`src/rtl/awaiba_cfg_seq.sv`:
```
// ---------------------------------------------------------------------------
// awaiba_cfg_seq
//
// Purpose:
//   Sequencer and arbiter in front of the Awaiba SPI bridge. After a start
//   pulse it plays a sensor init table out of an external synchronous ROM.
//   Between table runs it serves single host register accesses. At most one
//   SPI transaction is outstanding at any time, so spi_address (sensor pair
//   select) never changes while the bridge is still shifting a word out.
//
// Ports:
//   clk           single clock for all logic
//   res           synchronous reset, active high
//   start         pulse: run the init table from entry 0
//   busy          high from start accept until the done pulse
//   done          one-cycle pulse when a table run ends
//   err           sticky read timeout flag, cleared by reset or accepted start
//   tbl_addr      table ROM address
//   tbl_data      ROM entry {dest, reg[7:0], data[7:0]}, valid 1 cycle after tbl_addr
//   host_cmd      host access {dest, reg[7:0], data[7:0]}
//   host_valid    host_cmd valid
//   host_ready    host_cmd accepted when host_valid & host_ready
//   host_rdata    readback byte for a host read
//   host_rvalid   one-cycle pulse qualifying host_rdata
//   spi_data_mo   {reg, data} word to the SPI bridge
//   spi_valid_mo  word valid
//   spi_ready_mo  bridge can accept a word
//   spi_address   sensor pair select to the bridge
//   spi_data_mi   readback byte from the bridge
//   spi_valid_mi  readback valid
//   spi_ready_mi  readback accept, constant 1 after reset
// ---------------------------------------------------------------------------
module awaiba_cfg_seq #(
    parameter int         TBL_AW = 6,
    parameter logic [7:0] RD_REG = 8'd15,
    parameter int         WR_GAP = 64,
    parameter int         RD_TMO = 1023
) (
    input  logic              clk,
    input  logic              res,
    input  logic              start,
    output logic              busy,
    output logic              done,
    output logic              err,
    output logic [TBL_AW-1:0] tbl_addr,
    input  logic [16:0]       tbl_data,
    input  logic [16:0]       host_cmd,
    input  logic              host_valid,
    output logic              host_ready,
    output logic [7:0]        host_rdata,
    output logic              host_rvalid,
    output logic [15:0]       spi_data_mo,
    output logic              spi_valid_mo,
    input  logic              spi_ready_mo,
    output logic              spi_address,
    input  logic [7:0]        spi_data_mi,
    input  logic              spi_valid_mi,
    output logic              spi_ready_mi
);

    // One down-counter serves both the write gap and the read timeout.
    localparam int CNT_MAX = (WR_GAP > RD_TMO) ? WR_GAP : RD_TMO;
    localparam int CW      = $clog2(CNT_MAX + 1);

    localparam logic [TBL_AW-1:0] TBL_LAST = '1;

    typedef enum logic [2:0] {
        S_IDLE,
        S_FETCH,
        S_ISSUE,
        S_WAIT_WR,
        S_WAIT_RD,
        S_DONE
    } state_t;

    state_t        state;
    logic          fetch_wait;
    logic [CW-1:0] cnt;
    logic          tbl_step;

    // The host may hand over a command only while nothing else is in flight.
    // A start in the same cycle takes precedence, so the host is held off.
    assign host_ready = (state == S_IDLE) && !start && !res;

    // A table transaction has finished this cycle: either the write gap has
    // run out, or the read byte arrived, or the read timed out. busy tells a
    // table transaction apart from a host one.
    always_comb begin
        tbl_step = 1'b0;
        if (busy) begin
            if (state == S_WAIT_WR && cnt == '0)
                tbl_step = 1'b1;
            else if (state == S_WAIT_RD && (spi_valid_mi || cnt == '0))
                tbl_step = 1'b1;
        end
    end

    // Main sequencer. The word to the bridge is latched straight into
    // spi_data_mo/spi_address on ISSUE entry and left untouched until the
    // next ISSUE entry, which keeps both stable across a stalled handshake
    // and across the serial transfer that follows it. The table advance is
    // handled after the case so the write-gap end and both read endings
    // share one path.
    always_ff @(posedge clk) begin
        if (res) begin
            state        <= S_IDLE;
            fetch_wait   <= 1'b0;
            cnt          <= '0;
            busy         <= 1'b0;
            done         <= 1'b0;
            err          <= 1'b0;
            tbl_addr     <= '0;
            host_rdata   <= 8'h00;
            host_rvalid  <= 1'b0;
            spi_data_mo  <= 16'h0000;
            spi_valid_mo <= 1'b0;
            spi_address  <= 1'b0;
            spi_ready_mi <= 1'b0;
        end else begin
            spi_ready_mi <= 1'b1;
            done         <= 1'b0;
            host_rvalid  <= 1'b0;

            case (state)
                S_IDLE: begin
                    if (start) begin
                        tbl_addr   <= '0;
                        err        <= 1'b0;
                        busy       <= 1'b1;
                        fetch_wait <= 1'b1;
                        state      <= S_FETCH;
                    end else if (host_valid) begin
                        spi_address  <= host_cmd[16];
                        spi_data_mo  <= host_cmd[15:0];
                        spi_valid_mo <= 1'b1;
                        state        <= S_ISSUE;
                    end
                end

                // First FETCH cycle covers the ROM read latency; the second
                // one looks at the entry.
                S_FETCH: begin
                    if (fetch_wait) begin
                        fetch_wait <= 1'b0;
                    end else if (tbl_data[15:0] == 16'hFFFF) begin
                        busy  <= 1'b0;
                        done  <= 1'b1;
                        state <= S_DONE;
                    end else begin
                        spi_address  <= tbl_data[16];
                        spi_data_mo  <= tbl_data[15:0];
                        spi_valid_mo <= 1'b1;
                        state        <= S_ISSUE;
                    end
                end

                S_ISSUE: begin
                    if (spi_ready_mo) begin
                        spi_valid_mo <= 1'b0;
                        if (spi_data_mo[15:8] == RD_REG) begin
                            cnt   <= CW'(RD_TMO - 1);
                            state <= S_WAIT_RD;
                        end else begin
                            cnt   <= CW'(WR_GAP - 1);
                            state <= S_WAIT_WR;
                        end
                    end
                end

                S_WAIT_WR: begin
                    if (cnt != '0)
                        cnt <= cnt - 1'b1;
                    else if (!busy)
                        state <= S_IDLE;
                end

                // Readback byte wins over a timeout landing in the same cycle.
                S_WAIT_RD: begin
                    if (spi_valid_mi) begin
                        if (!busy) begin
                            host_rdata  <= spi_data_mi;
                            host_rvalid <= 1'b1;
                            state       <= S_IDLE;
                        end
                    end else if (cnt == '0) begin
                        err <= 1'b1;
                        if (!busy) begin
                            host_rdata  <= 8'hFF;
                            host_rvalid <= 1'b1;
                            state       <= S_IDLE;
                        end
                    end else begin
                        cnt <= cnt - 1'b1;
                    end
                end

                S_DONE: begin
                    state <= S_IDLE;
                end

                default: begin
                    state <= S_IDLE;
                end
            endcase

            // The last table entry ends the run even without a terminator;
            // tbl_addr never wraps.
            if (tbl_step) begin
                if (tbl_addr == TBL_LAST) begin
                    busy  <= 1'b0;
                    done  <= 1'b1;
                    state <= S_DONE;
                end else begin
                    tbl_addr   <= tbl_addr + 1'b1;
                    fetch_wait <= 1'b1;
                    state      <= S_FETCH;
                end
            end
        end
    end

endmodule

```
`config.mk`:
```
export PLATFORM = asap7
export DESIGN_NAME = awaiba_cfg_seq
export DESIGN_NICKNAME = d
export VERILOG_FILES = /design/src/rtl/awaiba_cfg_seq.sv
export SDC_FILE = /design/constraint.sdc
export NUM_CORES = 1
export LEC_CHECK = 0
export BUFFER_PORTS_ARGS = -buffer_cell BUFx4_ASAP7_75t_R
export CORE_MARGIN = 0.5
export CORE_UTILIZATION = 40
export CORNER = TC
export CTS_BUF_LIST = BUFx8_ASAP7_75t_R
export CTS_CLUSTER_SIZE = 12
export DETAILED_ROUTE_END_ITERATION = 8
export GPL_TIMING_DRIVEN = 0
export PLACE_DENSITY = 0.76
export SETUP_SLACK_MARGIN = 40.0
export SYNTH_ARGS = -nofsm -noshare
export SYNTH_HDL_FRONTEND = slang
export SYNTH_SLANG_ARGS = --single-unit
```
`constraint.sdc`:
```
# times in ps, capacitances in fF
create_clock -name clk -period 620 [get_ports clk]
set_clock_uncertainty 20 [all_clocks]
set_input_delay 93 -clock clk [delete_from_list [all_inputs] [get_ports clk]]
set_output_delay 93 -clock clk [all_outputs]
set_load 0.5 [all_outputs]
```
`asap7_excerpts/config.mk`:
```
# Some lines of asap7/config.mk
# The design's config.mk overrides what is set with ?=.
export DONT_USE_CELLS          = *x1p*_ASAP7* *xp*_ASAP7*
export DONT_USE_CELLS          += SDF* ICG*
export IO_PLACER_H             ?= M4
export IO_PLACER_V             ?= M5
export MIN_ROUTING_LAYER       ?= M2
export MIN_CLK_ROUTING_LAYER   ?= M4
export MAX_ROUTING_LAYER       ?= M7
```
`asap7_excerpts/tech.lef`:
```
# Some lines of asap7/lef/asap7_tech_1x_201209.lef
LAYER M1
  TYPE ROUTING ;
  DIRECTION VERTICAL ;
  PITCH 0.036 ;
  WIDTH 0.018 ;
END M1
LAYER M2
  TYPE ROUTING ;
  DIRECTION HORIZONTAL ;
  WIDTH 0.018 ;
  PITCH 0.045 0.036 ;
END M2
LAYER M3
  TYPE ROUTING ;
  DIRECTION VERTICAL ;
  PITCH 0.036 ;
  WIDTH 0.018 ;
END M3
LAYER M4
  TYPE ROUTING ;
  DIRECTION HORIZONTAL ;
  PITCH 0.048 ;
  WIDTH 0.024 ;
END M4
LAYER M5
  TYPE ROUTING ;
  DIRECTION VERTICAL ;
  PITCH 0.048 ;
  WIDTH 0.024 ;
END M5
LAYER M6
  TYPE ROUTING ;
  DIRECTION HORIZONTAL ;
  PITCH 0.064 ;
  WIDTH 0.032 ;
END M6
LAYER M7
  TYPE ROUTING ;
  DIRECTION VERTICAL ;
  PITCH 0.064 ;
  WIDTH 0.032 ;
  TYPE ROUTING ;
  DIRECTION VERTICAL ;
END M7
# Some lines of asap7/lef/asap7sc7p5t_28_R_1x_220121a.lef
SITE asap7sc7p5t
  CLASS CORE ;
  SIZE 0.054 BY 0.270 ;
END asap7sc7p5t
```
`asap7_excerpts/setRC.tcl`:
```
# Some lines of asap7/setRC.tcl
# Resistance in kohm and capacitance in fF, per um of wire. Final timing uses extracted values instead.
set_layer_rc -layer M2 -resistance 4.62311E-02 -capacitance 1.84542E-01
set_layer_rc -layer M3 -resistance 3.63251E-02 -capacitance 1.53955E-01
set_layer_rc -layer M4 -resistance 2.03083E-02 -capacitance 1.89434E-01
set_layer_rc -layer M5 -resistance 1.93005E-02 -capacitance 1.71593E-01
set_layer_rc -layer M6 -resistance 1.18619E-02 -capacitance 1.76146E-01
set_layer_rc -layer M7 -resistance 1.25311E-02 -capacitance 1.47030E-01
set_wire_rc -signal -resistance 3.23151E-02 -capacitance 1.73323E-01
set_wire_rc -clock -resistance 5.13971E-02 -capacitance 1.44549E-01
```
`asap7_excerpts/cells.lib`:
```
/* Excerpt of the cell library that the flow read, with its values unchanged. Cells: for some kinds
   of gate, the type with the most instances after synthesis (run 1). It also covers part of the
   worst setup path after synthesis (run 1). Delay tables are given for some arcs of that path. All
   files have the units and conditions of the first. Other cells, attributes and tables are omitted.
   */
/* asap7/lib/NLDM/asap7sc7p5t_AO_RVT_TT_nldm_211120.lib.gz */
library (asap7sc7p5t_AO_RVT_TT_nldm_211120) {
  delay_model : table_lookup;
  capacitive_load_unit (1,ff);
  leakage_power_unit : "1pW";
  time_unit : "1ps";
  voltage_unit : "1V";
  input_threshold_pct_fall : 50;
  input_threshold_pct_rise : 50;
  nom_temperature : 25;
  nom_voltage : 0.7;
  output_threshold_pct_fall : 50;
  output_threshold_pct_rise : 50;
  slew_lower_threshold_pct_fall : 10;
  slew_lower_threshold_pct_rise : 10;
  slew_upper_threshold_pct_fall : 90;
  slew_upper_threshold_pct_rise : 90;
  operating_conditions (PVT_0P7V_25C) {
    process : 1;
    temperature : 25;
    voltage : 0.7;
  }
  cell (AO21x1_ASAP7_75t_R) {
    area : 0.08748;
    leakage_power () {
      value : 121.333;
    }
    pin (Y) {
      direction : output;
      function : "(A1 * A2) + (B)";
    }
    pin (A1) {
      direction : input;
      capacitance : 0.556025;
    }
    pin (A2) {
      direction : input;
      capacitance : 0.57002;
    }
    pin (B) {
      direction : input;
      capacitance : 0.570737;
    }
  }
}
/* asap7/lib/NLDM/asap7sc7p5t_INVBUF_RVT_TT_nldm_220122.lib.gz */
library (asap7sc7p5t_INVBUF_RVT_TT_nldm_211120) {
  lu_table_template (delay_template_7x7_x1) {
    variable_1 : input_net_transition;
    variable_2 : total_output_net_capacitance;
  }
  cell (BUFx3_ASAP7_75t_R) {
    area : 0.08748;
    pin (Y) {
      direction : output;
      function : "A";
      timing () {
        related_pin : "A";
        timing_sense : positive_unate;
        timing_type : combinational;
        cell_rise (delay_template_7x7_x1) {
          index_1 ("5, 10, 20, 40, 80, 160, 320");
          index_2 ("1.44, 2.88, 5.76, 11.52, 23.04, 46.08, 92.16");
          values ( \
            "15.3359, 17.743, 21.9643, 29.8402, 45.2127, 75.7325, 136.685", \
            "17.108, 19.5031, 23.7218, 31.6066, 46.9681, 77.5072, 138.462", \
            "20.3993, 22.7706, 26.961, 34.7612, 50.1283, 80.6707, 141.619", \
            "25.6271, 28.069, 32.3295, 40.228, 55.5787, 85.9752, 146.954", \
            "32.6833, 35.2581, 39.5581, 47.4627, 62.842, 93.3083, 154.336", \
            "41.9449, 44.8229, 49.3642, 57.2867, 72.6131, 103.187, 164.469", \
            "53.6869, 56.99, 62.0785, 70.2437, 85.4655, 115.86, 176.886" \
          );
        }
      }
    }
    pin (A) {
      direction : input;
      capacitance : 0.62959;
    }
  }
  cell (INVx1_ASAP7_75t_R) {
    area : 0.04374;
    leakage_power () {
      value : 51.1588;
    }
    pin (Y) {
      direction : output;
      function : "!A";
    }
    pin (A) {
      direction : input;
      capacitance : 0.619928;
    }
  }
}
/* asap7/lib/NLDM/asap7sc7p5t_SEQ_RVT_TT_nldm_220123.lib */
library (asap7sc7p5t_SEQ_RVT_TT_nldm_220123) {
  cell (DFFHQNx1_ASAP7_75t_R) {
    area : 0.2916;
    leakage_power () {
      value : 229.737;
    }
    pin (QN) {
      direction : output;
      function : "IQN";
    }
    pin (CLK) {
      direction : input;
      capacitance : 0.474736;
    }
    pin (D) {
      direction : input;
      capacitance : 0.558822;
    }
    ff (IQN,IQNN) {
      clocked_on : "CLK";
      next_state : "!D";
    }
  }
}
/* asap7/lib/NLDM/asap7sc7p5t_SIMPLE_RVT_TT_nldm_211120.lib.gz */
library (asap7sc7p5t_SIMPLE_RVT_TT_nldm_211120) {
  lu_table_template (delay_template_7x7_x1) {
    variable_1 : input_net_transition;
    variable_2 : total_output_net_capacitance;
  }
  cell (AND2x2_ASAP7_75t_R) {
    area : 0.08748;
    leakage_power () {
      value : 149.786;
    }
    pin (Y) {
      direction : output;
      function : "(A * B)";
    }
    pin (A) {
      direction : input;
      capacitance : 0.483326;
    }
    pin (B) {
      direction : input;
      capacitance : 0.526322;
    }
  }
  cell (AND4x1_ASAP7_75t_R) {
    area : 0.10206;
    pin (Y) {
      direction : output;
      function : "(A * B * C * D)";
      timing () {
        related_pin : "D";
        timing_sense : positive_unate;
        timing_type : combinational;
        cell_rise (delay_template_7x7_x1) {
          index_1 ("5, 10, 20, 40, 80, 160, 320");
          index_2 ("0.72, 1.44, 2.88, 5.76, 11.52, 23.04, 46.08");
          values ( \
            "29.5886, 33.749, 40.7354, 53.0173, 76.1411, 121.677, 212.504", \
            "30.4969, 34.6569, 41.6379, 53.9234, 77.0467, 122.586, 213.414", \
            "32.0554, 36.2086, 43.1849, 55.4628, 78.6047, 124.145, 214.974", \
            "34.6562, 38.8643, 45.865, 58.1706, 81.3226, 126.866, 217.701", \
            "38.5655, 42.8539, 50.0161, 62.5208, 85.8363, 131.424, 222.226", \
            "44.3207, 48.7929, 56.1568, 68.806, 92.2608, 138.17, 229.015", \
            "52.2976, 57.1565, 64.9363, 77.9742, 101.703, 147.589, 238.849" \
          );
        }
      }
    }
    pin (A) {
      direction : input;
      capacitance : 0.59462;
    }
    pin (B) {
      direction : input;
      capacitance : 0.552521;
    }
    pin (C) {
      direction : input;
      capacitance : 0.549304;
    }
    pin (D) {
      direction : input;
      capacitance : 0.567779;
    }
  }
}
```
* Word-level counts from Yosys, hierarchy flattened
Index checks and enable logic that the tools add are counted.
** Cells by class
- Multipliers :: 0
- Reductions and logical operators :: 22
- Divide/modulo/power cells :: 0
- Bitwise gates (word level) :: 1
- Shift operators :: 0
- Add/sub/neg operators :: 2
- Equality and inequality tests :: 24
- Multiplexer cells :: 69
- $lt $le $gt $ge :: 0
** Operators by type and width (number)
- two-way mux 16 bit :: 4
- two-way mux 10 bit :: 5
- two-way mux 3 bit :: 12
- two-way mux 1 bit :: 32
- two-way mux 8 bit :: 4
- one-hot mux 16 bit (2 select lines) :: 1
- one-hot mux 10 bit (3 select lines) :: 1
- two-way mux 6 bit :: 4
- != test 2 bit (second input constant) :: 10
- equality test 16 bit (second input constant) :: 1
- one-hot mux 3 bit (5 select lines) :: 1
- AND reduction 5 bit :: 3
- zero test 10 bit :: 1
- nonzero test 10 bit :: 1
- subtractor 10 x 1 -> 10 bit (second input constant) :: 1
- != test 3 bit (second input constant) :: 3
- equality test 8 x 4 -> 1 bit (second input constant) :: 1
- one-hot mux 1 bit (2 select lines) :: 4
- AND reduction 4 bit :: 2
- adder 6 x 1 -> 6 bit (second input constant) :: 1
- equality test 3 x 2 -> 1 bit (second input constant) :: 2
- equality test 6 bit (second input constant) :: 1
- AND reduction 6 bit :: 1
- nonzero test 2 bit :: 3
- 13 further kinds :: 19
** Word-level totals
- Register bits after elaboration :: 51
- Memory bits (read-only) :: 0
- Memories kept :: 0
- Output and inout bits :: 38
- Input bits :: 48
- Latch bits :: 0
- Memory bits (writable) :: 0
- Word-level logic and storage cells :: 131

* Longest topological paths before layout
Gate-level depths: netlist (run 1).
- Depth after elaboration :: 8
- Depth in mapped cells :: 9
- Mapped depth without buffers :: 6

* Least setup slack after synthesis (run 1)
OpenSTA, ideal clock, no wires.
- Path type :: input port to flip-flop
- Start :: input port tbl_data[11]
- End :: register spi_address
- Required time :: 579.9 ps
- Path buffers :: 2
- Setup time :: 20.1 ps
- Data arrival time :: 300.1 ps
- Setup slack :: 279.8 ps
- Stages on the path :: 7
- Path through :: AND4x1 -> AND5x1 -> AND3x4 -> AO221x1 -> BUFx6f -> BUFx3 -> OA211x2
** Between the ends
- Word-level cells in the longest chain between the ends :: 3
** RTL lines
- start, declared :: RTL line 46 : input logic [16:0] tbl_data,
- equality test 16 bit :: RTL line 145 : end else if (tbl_data[15:0] == 16'hFFFF) begin
- != test 2 bit (no source line)
- AND reduction 5 bit (no source line)
- end signal, assigned :: RTL line 133 : spi_address <= host_cmd[16];
- end signal, assigned :: RTL line 150 : spi_address <= tbl_data[16];
- end, declared :: RTL line 55 : output logic spi_address,
No other way between the ends.
A chain may end at the register's enable or synchronous reset.

* Worst setup path after layout (run 1)
- Start :: register state[1]
- End :: output port host_ready
** Between the ends
- Word-level cells in the longest chain between the ends :: 3
** RTL lines
- start, declared :: RTL line 76 : state_t state;
- start signal, assigned :: RTL line 106 : state <= S_IDLE;
- start signal, assigned :: RTL line 131 : state <= S_FETCH;
- start signal, assigned :: RTL line 136 : state <= S_ISSUE;
- zero test 3 bit :: RTL line 83 : assign host_ready = (state == S_IDLE) && !start && !res;
- logical AND 1 bit (2 in a row) :: RTL line 83
- end, declared :: RTL line 49 : output logic host_ready,
No other way between the ends.

* Cells and area after synthesis (run 1), for the excerpt's cell types
** Cells by type
- INVx1 :: number 65, total area 2.843 um2
- DFFHQNx1 :: number 51, total area 14.872 um2
- AND2x2 :: number 31, total area 2.712 um2
- AO21x1 :: number 31, total area 2.712 um2
- AND4x1 :: number 8, total area 0.816 um2
- BUFx3 :: number 1, total area 0.087 um2
- other types (30) :: number 174, total area 19.362 um2
- total :: number 361, total area 43.405 um2

* Cell delays on the worst setup path before layout (run 1)
OpenSTA, ideal clock, no wires.
** Start of the path
- Path type :: input port to flip-flop
- Arrival at the input port :: 93.0 ps
** Arcs
- AND4x1 :: arc D to Y, transitions rise to rise, input transition 0.0 ps, fanout 1, load capacitance 0.51 fF, arc delay 27.4 ps, arrival at the output 120.4 ps
- AND5x1 :: arc E to Y, transitions rise to rise, input transition 12.9 ps, fanout 1, load capacitance 0.99 fF, arc delay 42.6 ps, arrival at the output 163.0 ps
- AND3x4 :: arc A to Y, transitions rise to rise, input transition 19.0 ps, fanout 5, load capacitance 2.87 fF, arc delay 29.4 ps, arrival at the output 192.4 ps
- AO221x1 :: arc A1 to Y, transitions rise to rise, input transition 14.4 ps, fanout 1, load capacitance 1.20 fF, arc delay 31.5 ps, arrival at the output 224.0 ps
- BUFx6f :: arc A to Y, transitions rise to rise, input transition 17.6 ps, fanout 8, load capacitance 9.12 fF, arc delay 23.8 ps, arrival at the output 247.8 ps
- BUFx3 :: arc A to Y, transitions rise to rise, input transition 17.7 ps, fanout 10, load capacitance 4.83 fF, arc delay 24.9 ps, arrival at the output 272.6 ps
- OA211x2 :: arc A1 to Y, transitions rise to rise, input transition 18.5 ps, fanout 1, load capacitance 0.56 fF, arc delay 27.5 ps, arrival at the output 300.1 ps
** End of the path
- Data arrival time :: 300.1 ps
- Required time :: 579.9 ps
- Setup slack :: 279.8 ps

==> results.json, run 1 <==
{
  "place.gp.congestion": 0.533,
  "run_status": "complete, no violations",
  "wl_m2_um": 345,
  "numCtsBuffers": 5,
  "power_frac_clock_pct": 11.5,
  "num_antenna_cells": 0,
  "hpwl_um": 713,
  "postCtsSetupRepairBufs": 0,
  "relSlewSlack_pct": 73.7,
  "initial_core_util_pct": 40.8,
  "rsz0062_at_grt": "no",
  "grt_usage_pct": 8.63,
  "intPower_mw": 0.343,
  "vias_per_cell": 6.58,
  "leakage_nw": 53.9,
  "seqCellArea_um2": 14.9,
  "yosys_warnings": 1,
  "synth-main-ff-cell": "DFFHQNx1",
  "fin_crit_ps": 341,
  "syn_avg_cell_area_um2": 0.120,
  "yosys.area.top_type_share_pct": 34.3,
  "overflow": 0,
  "port_buffers": 85,
  "routed_wirelength_um": 909,
  "swShare_pct": 36.0,
  "hold_viol": 0,
  "cp_max_fo": 8,
  "insertion_delay_ps": 50,
  "clockBufferDepth": 2,
  "yosys.area.top_type": "DFFHQNx1",
  "drive_above_1_share_pct": 42.6,
  "cts_root_buf": "BUFx8",
  "route.m4.wl_um": 51,
  "wl_m3_um": 461,
  "core_area_um2": 106,
  "dp.cells": 522,
  "synth_common_cells": "65 x INVx1, 51 x DFFHQNx1, 31 x AND2x2, 31 x AO21x1, 29 x NAND2x1",
  "finalNonFillerCells": 529,
  "vias": 3480,
  "multi_input_area_um2": 23.5,
  "nFillCells": 577,
  "synth_seq_cells": 51,
  "first_pass_iters": 3,
  "wl_per_cell_um": 1.72,
  "syn2layout_area_growth_pct": 27.5,
  "clkTransAtPathRegs_ps": 19,
  "ctsHoldBuffers": 0,
  "final_antenna_net_count": 0,
  "p_per_area_nw_per_um2": 9680,
  "cts_tree": "done",
  "synth.area.top_cells": "DFFHQNx1 34%, OA211x2 6.7%, INVx1 6.6%, AND2x2 6.2%, AO21x1 6.2%",
  "setup_viol": 0,
  "hp-class": "register to register",
  "syn_inst": 361,
  "cp_data_required_time_ps": 507,
  "first_iter_violations": 103,
  "final_nets": 501,
  "grt_pass1_wl_um": 1510,
  "comb_power_share_pct": 55.5,
  "drv_slew": 0,
  "netlist_area_um2": 43.4,
  "start_kind": "register",
  "drv_cap": 0,
  "seq_power_share_pct": 32.9,
  "p_sw_mw": 0.193,
  "cp_data_arrival_time_ps": 228,
  "synth_most_common_cell": "INVx1",
  "synth_nets": 409,
  "cts_resized": 0,
  "fmax_mhz": 2940,
  "cts.sinks": 51,
  "htree_levels": 2,
  "dieArea_um2": 130,
  "yosysUniqueCellTypes": 36,
  "finalCritPeriodShare_pct": 55.0,
  "ir_drop_mv": 3.33,
  "grt_max_degree": 16,
  "yosysSeqAreaShare_pct": 34.3,
  "drc": 0,
  "die_h_um": 11.4,
  "die_w_um": 11.4,
  "tightest_slew_ps": 84.1,
  "worst-setup-path-type": "register to output port",
  "first_global_vias": 3452,
  "fin_tns_setup_ps": 0,
  "synthArstFlopShare_pct": 0,
  "row_count": 38,
  "ios": 86,
  "endpoint_kind": "output port"
}
==> state kept, by name, summed over array words and instances (netlist names) <==
name and flops:
cnt 10, err 1, tbl_addr 6, host_rdata 8
spi_data_mo 16, busy 1, spi_ready_mi 1, fetch_wait 1
spi_valid_mo 1, host_rvalid 1, spi_address 1, done 1
state 3
==> layout by cell type (no fill, tap or decap), types with 2 or more instances in the layout <==
cell type,n
BUFx8,5
AOI21x1,11
OR2x2,2
OA211x2,25
AO221x1,10
AND2x2,31
OR3x1,12
AOI211x1,5
XOR2x2,2
OA21x2,13
NAND2x1,29
BUFx12f,2
OR4x1,3
BUFx2,12
AND4x1,8
AO21x1,31
NOR2x1,12
NAND2x2,2
BUFx4,85
DFFHQNx1,51
AND3x1,10
OA31x2,2
BUFx6f,4
OAI21x1,5
INVx1,65
AO32x1,2
==> per-layer routing <==
metal  GRT usage (%)  part of all wire, %
M2              18.9                   38
M3              18.1                   51
M4              1.87                  5.6
M5              3.08                  5.5
M6                 0                    0
M7                 0                    0
==> cell families (layout without fill, tap and decap cells) <==
family,Yosys count,after routing,share of synthesized area [%]
buffers and inverters,85,177,11.6
XOR/XNOR,3,3,1.11
AND/OR/NAND/NOR,113,113,24.0
flip-flops,51,51,34.3
AO/OA/AOI/OAI,109,109,29.1
==> power groups by stage <==
| stage | clock network (mW) | logic [mW] | registers [mW] |
|---|---|---|---|
| finish | 0.0618 | 0.297 | 0.176 |
| global route | 0.0654 | 0.311 | 0.179 |
| CTS | 0.0627 | 0.298 | 0.177 |
| detailed placement | 0 | 0.297 | 0.180 |
| global placement | 0 | 0.294 | 0.180 |
| floorplan | 0 | 0.232 | 0.177 |
==> area by class of cell <==
cell class                 instances  share of cell area, %
timing repair buffer              85                   15.7
buffer                            20                   3.95
sequential                        51                   26.9
clock buffer                       5                   1.58
tap                               76                   4.01
inverter                          65                   5.14
clock inverter                     2                  0.290
multi-input combinational        225                   42.5
==> metrics by stage <==
stage                     area, um^2  utilization [%]  setup slack (ps)  total power [mW]  hold slack, ps
after floorplan                 43.4                -               280             0.410            43.2
after global placement          54.3             51.0               244             0.474            46.0
after detailed placement        54.3             51.0               244             0.477            45.8
after CTS                       55.3             52.0               280             0.537            45.9
after global routing            55.3             52.0               272             0.555            47.9
final                           55.3             52.0               279             0.536            45.5
==> critical path, stage by stage, from the launching register on <==
cell and delay (ps):
DFFHQNx1 54, BUFx4f 27, NAND2x2 19, OR3x1 40
NOR2x1 12, BUFx4 25
==> worst paths after layout <==
check	start	endpoint	slack, ps	cells after the start
setup / recovery	state[1]$_SDFFE_PP0P_	host_ready	279	5
hold / removal	err$_SDFFE_PP0P_	err$_SDFFE_PP0P_	46	2
setup reg to reg	state[2]$_SDFFE_PP0P_	tbl_addr[0]$_SDFF_PP0_	293	8
hold reg to reg	err$_SDFFE_PP0P_	err$_SDFFE_PP0P_	46	2
(Power assumes the default switching activity.)
==> run 2: changes to the inputs <==
==> constraint.sdc (replaced) <==
# times in ps, capacitances in fF
create_clock -name clk -period 347 [get_ports clk]
set_clock_uncertainty 20 [all_clocks]
set_input_delay 52.05 -clock clk [delete_from_list [all_inputs] [get_ports clk]]
set_output_delay 52.05 -clock clk [all_outputs]
set_load 0.5 [all_outputs]
==> run 2 against run 1 <==
Largest power group unchanged; register-to-register slack worse by 250 ps; first-iteration DRC count fell by 17%; cell area up 3.4%; critical path depth rose by 3.
==> results.json, run 2 (synthesis gave the netlist of run 1 again) <==
{
  "run_status": "complete, no violations",
  "grt_usage_pct": 8.78,
  "relSlewSlack_pct": 79.8,
  "core_area_um2": 106,
  "reg2reg_from": "state[1]$_SDFFE_PP0P_",
  "final_nets": 519,
  "rsz0062_at_grt": "yes",
  "htree_levels": 2,
  "syn2layout_area_growth_pct": 31.8,
  "port_buffers": 85,
  "row_count": 38,
  "ff2ff_setup_slack_ps": 42,
  "fin_crit_ps": 305,
  "first_global_vias": 3504,
  "finalCritPeriodShare_pct": 87.9,
  "wl_m2_um": 376,
  "hpwl_um": 700,
  "dieArea_um2": 130,
  "die_w_um": 11.4,
  "reg.largest.list": "spi_data_mo: 16 flops, cnt: 10 flops, host_rdata: 8 flops",
  "clockBufferDepth": 2,
  "vias": 3541,
  "drv_cap": 0,
  "post-route-util_pct": 53.8,
  "nFillCells": 575,
  "route.m4.wl_um": 40,
  "leakage_nw": 57.4,
  "r2r-end": "state[2]$_SDFFE_PP0P_",
  "registers.top_by_ff_count": "spi_data_mo",
  "endpoint": "state[2]$_SDFFE_PP0P_",
  "fin_tns_setup_ps": 0,
  "drive_above_1_share_pct": 45.6,
  "start_kind": "register",
  "hp-class": "input port to register",
  "r2r_cells": 8,
  "insertion_delay_ps": 49,
  "num_antenna_cells": 0,
  "numCtsBuffers": 5,
  "p_total_mw": 1.01,
  "place.gp.congestion": 0.538,
  "tightest_slew_ps": 64.7,
  "finalNonFillerCells": 548,
  "final_antenna_net_count": 0,
  "fmax_mhz": 3280,
  "setup_viol": 0,
  "worst-setup-path-type": "register to register",
  "seqCellArea_um2": 14.9,
  "cp_data_arrival_time_ps": 321,
  "cts_root_buf": "BUFx8",
  "ios": 86,
  "whs_path_depth": 3,
  "cp_data_required_time_ps": 363,
  "grt_pass1_wl_um": 1540,
  "drv_slew": 0,
  "largest_register_ffs": 16,
  "hold_viol": 0,
  "final_common_cell": "BUFx4",
  "wl_m3_um": 457,
  "initial_core_util_pct": 40.8,
  "cp_max_fo": 8,
  "first_iter_violations": 85,
  "drc": 0,
  "grt_max_degree": 16,
  "cts.sinks": 51,
  "overflow": 0,
  "routed_wirelength_um": 921,
  "ir_drop_mv": 6.21,
  "ctsHoldBuffers": 0,
  "first_pass_iters": 2,
  "multi_input_area_um2": 23.5,
  "vias_per_cell": 6.46,
  "startpoint": "state[1]$_SDFFE_PP0P_",
  "cts_tree": "done",
  "clkTransAtPathRegs_ps": 19,
  "die_h_um": 11.4,
  "p_per_area_nw_per_um2": 17700,
  "layout_common_cells": "84 x BUFx4, 64 x INVx1, 51 x DFFHQNx1",
  "wl_per_cell_um": 1.68,
  "endpoint_kind": "register",
  "dp.cells": 522
}
[run 2: cell types whose count changed in the layout (fill, tap and decap cells not counted), sizes merged]
cell / change
BUF: +19
[run 2: critical path: stages (launching register included)]
cell      delay (ps)
DFFHQNx1          55
BUFx6f            24
NAND2x2           13
BUFx6f            19
OR3x1             28
OA211x2           36
OA211x2           41
OA211x2           39
AOI211x1          15
[run 2: metrics by stage]
stage | hold WS (ps) | instance area [um^2] | worst slack (ps)
after floorplan | 42.5 | 43.4 | 40.7
after global placement | 46.2 | 54.3 | 12.0
after detailed placement | 46.5 | 54.3 | 12.6
after CTS | 17.0 | 56.7 | 38.6
after global routing | 17.6 | 57.2 | 34.4
final | 17.7 | 57.2 | 41.9
[run 2: metal layers]
layer	global-route usage, %	share of wire, %	vias to the layer above
M5	2.92	5.0	2
M6	0	0	0
M7	0	0	-
M2	20.1	41	1861
M4	1.81	4.3	84
M1	-	-	1443
M3	17.9	50	151
[run 2: what timing repair did]
item,4_1_cts,5_1_grt
pin swaps,3,7
resized for setup,2,5
setup endpoints to repair,12,16
setup buffers,13,5
[run 2: power by group]
part | leakage, nW | internal, mW | switching (mW)
clock network | 1.56 | 0.0608 | 0.0577
logic | 44.5 | 0.325 | 0.256
registers | 11.4 | 0.272 | 0.0408
[run 2: final cells by class]
type | count | area share, %
buffer | 20 | 3.92
clock buffer | 6 | 1.83
clock inverter | 2 | 0.229
inverter | 65 | 4.99
multi-input combinational | 225 | 41.1
sequential | 51 | 26.0
tap | 76 | 3.87
timing repair buffer | 103 | 18.0
[run 2: worst min path at each step]
stage | startpoint | to | slack (ps)
6_report | res | host_rdata[6]$_SDFFE_PP0P_ | 18
5_1_grt | res | host_rdata[6]$_SDFFE_PP0P_ | 18
4_1_cts | res | host_rdata[6]$_SDFFE_PP0P_ | 17
3_5_place_dp | err$_SDFFE_PP0P_ | err$_SDFFE_PP0P_ | 47
3_3_place_gp | err$_SDFFE_PP0P_ | err$_SDFFE_PP0P_ | 46
2_1_floorplan | res | host_rdata[6]$_SDFFE_PP0P_ | 42
==> run 3: changes to the inputs <==
--- a/config.mk
+++ b/config.mk
@@ -5,6 +5,7 @@
 export SDC_FILE = /design/constraint.sdc
 export NUM_CORES = 1
 export LEC_CHECK = 0
+export ABC_AREA = 1
 export BUFFER_PORTS_ARGS = -buffer_cell BUFx4_ASAP7_75t_R
 export CORE_MARGIN = 0.5
 export CORE_UTILIZATION = 40
@@ -13,7 +14,7 @@
 export CTS_CLUSTER_SIZE = 12
 export DETAILED_ROUTE_END_ITERATION = 8
 export GPL_TIMING_DRIVEN = 0
-export PLACE_DENSITY = 0.76
+export PLACE_DENSITY = 0.75
 export SETUP_SLACK_MARGIN = 40.0
 export SYNTH_ARGS = -nofsm -noshare
 export SYNTH_HDL_FRONTEND = slang
==> run 3 against run 2 <==
First-iteration DRC count decreased by 62%; largest power group unchanged; final cell count increased by 10%; sequential share of layout area decreased by 2.3 points.
==> results.json, run 3 <==
{
  "reg.largest.list": "spi_data_mo: 16 flops, cnt: 10 flops, host_rdata: 8 flops",
  "p_total_mw": 1.18,
  "first_global_vias": 3634,
  "netlist_area_um2": 48.4,
  "grt_max_degree": 14,
  "yosys.area.top_type_share_pct": 30.7,
  "reg2reg_from": "state[2]$_SDFFE_PP0P_",
  "hpwl_um": 747,
  "clockBufferDepth": 2,
  "first_iter_violations": 32,
  "num_antenna_cells": 0,
  "syn_inst": 408,
  "cts_root_buf": "BUFx8",
  "insertion_delay_ps": 50,
  "synth_comb_area_leader": "simple AND/OR/NAND/NOR gates",
  "r2r-end": "cnt[8]$_SDFFE_PP0P_",
  "drive_above_1_share_pct": 41.1,
  "synth.area.top_cells": "DFFHQNx1 31%, OAI21x1 8.9%, NOR2x1 8.7%, AND2x2 7.8%, INVx1 6.3%",
  "dieArea_um2": 144,
  "die_w_um": 12.0,
  "synth_seq_cells": 51,
  "hold_viol": 0,
  "finalNonFillerCells": 603,
  "final_common_cell": "BUFx4",
  "start_kind": "register",
  "clkTransAtPathRegs_ps": 17,
  "leakage_nw": 59.0,
  "hp-class": "input port to register",
  "final_cell_area_um2": 62.9,
  "nFillCells": 641,
  "grt_usage_pct": 8.18,
  "layout_common_cells": "85 x BUFx4, 67 x INVx1, 50 x DFFHQNx1",
  "syn2layout_area_growth_pct": 30.0,
  "largest_register_ffs": 16,
  "drv_cap": 0,
  "cp_data_arrival_time_ps": 317,
  "worst-setup-path-type": "register to register",
  "grt_pass1_wl_um": 1590,
  "final_antenna_net_count": 0,
  "synth_nets": 456,
  "numCtsBuffers": 5,
  "core_area_um2": 118,
  "rsz0062_at_grt": "yes",
  "cts.sinks": 51,
  "synth-main-ff-cell": "DFFHQNx1",
  "synth_xor_area_share_pct": 2.65,
  "setup_viol": 0,
  "synthAdderAreaFrac_pct": 0,
  "yosysSeqAreaShare_pct": 30.7,
  "synth-simple-area-share_pct": 31.2,
  "finalCritPeriodShare_pct": 86.6,
  "run_status": "complete, no violations",
  "routed_wirelength_um": 947,
  "row_count": 40,
  "fin_crit_ps": 300,
  "port_buffers": 85,
  "startpoint": "state[2]$_SDFFE_PP0P_",
  "grt_busiest_layer": "M2",
  "yosys_warnings": 1,
  "yosys.area.top_type": "DFFHQNx1",
  "first_pass_iters": 3,
  "overflow": 0,
  "endpoint_kind": "register",
  "dp.cells": 573,
  "tightest_slew_ps": 76.5,
  "grtUsagem3_pct": 16.1,
  "relSlewSlack_pct": 76.1,
  "final_nets": 572,
  "htree_levels": 2,
  "m4_usage_pct": 3.67,
  "fmax_mhz": 3330,
  "wl_per_cell_um": 1.57,
  "vias": 3644,
  "synth_most_common_cell": "INVx1",
  "cp_max_fo": 10,
  "place_area_um2": 59.4,
  "cp_data_required_time_ps": 363,
  "ff2ff_setup_slack_ps": 47,
  "ios": 86,
  "ir_drop_mv": 8.36,
  "ctsHoldBuffers": 0,
  "vias_per_cell": 6.04,
  "synth_common_cells": "70 x INVx1, 51 x DFFHQNx1, 48 x NOR2x1, 43 x AND2x2, 37 x OAI21x1",
  "grt_use_m2_pct": 18.5,
  "syn_avg_cell_area_um2": 0.119,
  "die_h_um": 12.0,
  "drv_slew": 0,
  "yosysUniqueCellTypes": 29,
  "cts_tree": "done",
  "p_per_area_nw_per_um2": 18800,
  "place.gp.congestion": 0.536,
  "r2r_cells": 10,
  "endpoint": "cnt[8]$_SDFFE_PP0P_",
  "synthArstFlopShare_pct": 0,
  "fin_tns_setup_ps": 0,
  "post-route-util_pct": 53.2,
  "initial_core_util_pct": 40.9,
  "synth_compound_area_share_pct": 25.5,
  "registers.top_by_ff_count": "spi_data_mo",
  "drc": 0
}
==> run 3: changes by cell type after synthesis, sizes merged, moves of 11 or more <==
cell,change
AND2,+12
AO221,-11
NOR2,+42
OA211,-24
OAI21,+32
OR3,-12
==> run 3: kinds of logic after synthesis <==
logic type | after synthesis
AO/OA/AOI/OAI | 107
flip-flops | 51
AND/OR/NAND/NOR | 154
XOR/XNOR | 8
buffers and inverters | 88
==> run 3: cell type report <==
| class | count | area [um^2] | area share [%] |
|---|---|---|---|
| well taps | 80 | 2.33 | 3.71 |
| clock inverters | 1 | 0.0437 | 0.0695 |
| plain buffers | 15 | 1.60 | 2.55 |
| clock buffers | 5 | 0.875 | 1.39 |
| repair buffers | 109 | 10.9 | 17.3 |
| flip-flops and latches | 51 | 14.9 | 23.7 |
| multi-input cells | 269 | 28.9 | 46.0 |
| inverters | 73 | 3.35 | 5.33 |
==> run 3: layer usage <==
layer  share of wire (%)  wire [um]  vias to the layer above
M7                     0          0                        -
M6                     0          0                        0
M5                   1.9         18                        0
M4                   9.9         94                       30
M3                    48        453                      187
M2                    40        380                     1913
M1                     -          -                     1514
==> run 3: stage by stage <==
stage,setup slack (ps),hold WS (ps)
2_1_floorplan,40.0,36.7
3_3_place_gp,15.8,39.1
3_5_place_dp,14.6,39.2
4_1_cts,41.6,17.3
5_1_grt,39.2,16.9
6_report,46.6,17.2
==> run 3: timing repair <==
action,CTS,global route
setup buffers,10,14
gates resized for setup,6,9
endpoints found under the setup margin,37,27
pin swaps,5,9
==> run 3: worst min path at each step <==
stage,startpoint,slack (ps),depth (start not counted),end
6_report,spi_data_mi[5],17,3,host_rdata[5]$_SDFFE_PP0P_
5_1_grt,spi_data_mi[2],17,3,host_rdata[2]$_SDFFE_PP0P_
4_1_cts,spi_data_mi[5],17,3,host_rdata[5]$_SDFFE_PP0P_
3_5_place_dp,host_rdata[6]$_SDFFE_PP0P_,39,1,host_rdata[6]$_SDFFE_PP0P_
3_3_place_gp,host_rdata[0]$_SDFFE_PP0P_,39,1,host_rdata[0]$_SDFFE_PP0P_
2_1_floorplan,host_rdata[0]$_SDFFE_PP0P_,37,1,host_rdata[0]$_SDFFE_PP0P_
==> run 3: critical path: stages, from the launching register on <==
cell and delay (ps):
DFFHQNx2 65, BUFx6f 23, BUFx3 17, NAND2x1 13, NOR2x1 22, INVx2 16
OA21x2 29, NOR2x2 23, BUFx12f 28, NOR2x1 12, AOI211x1 14
==> run 3: where the power goes <==
part           total [mW]  leakage [nW]  internal, mW  switching [mW]
sequential          0.309          11.5         0.270          0.0381
combinational       0.769          46.3         0.371           0.397
clock               0.105          1.22        0.0500          0.0550
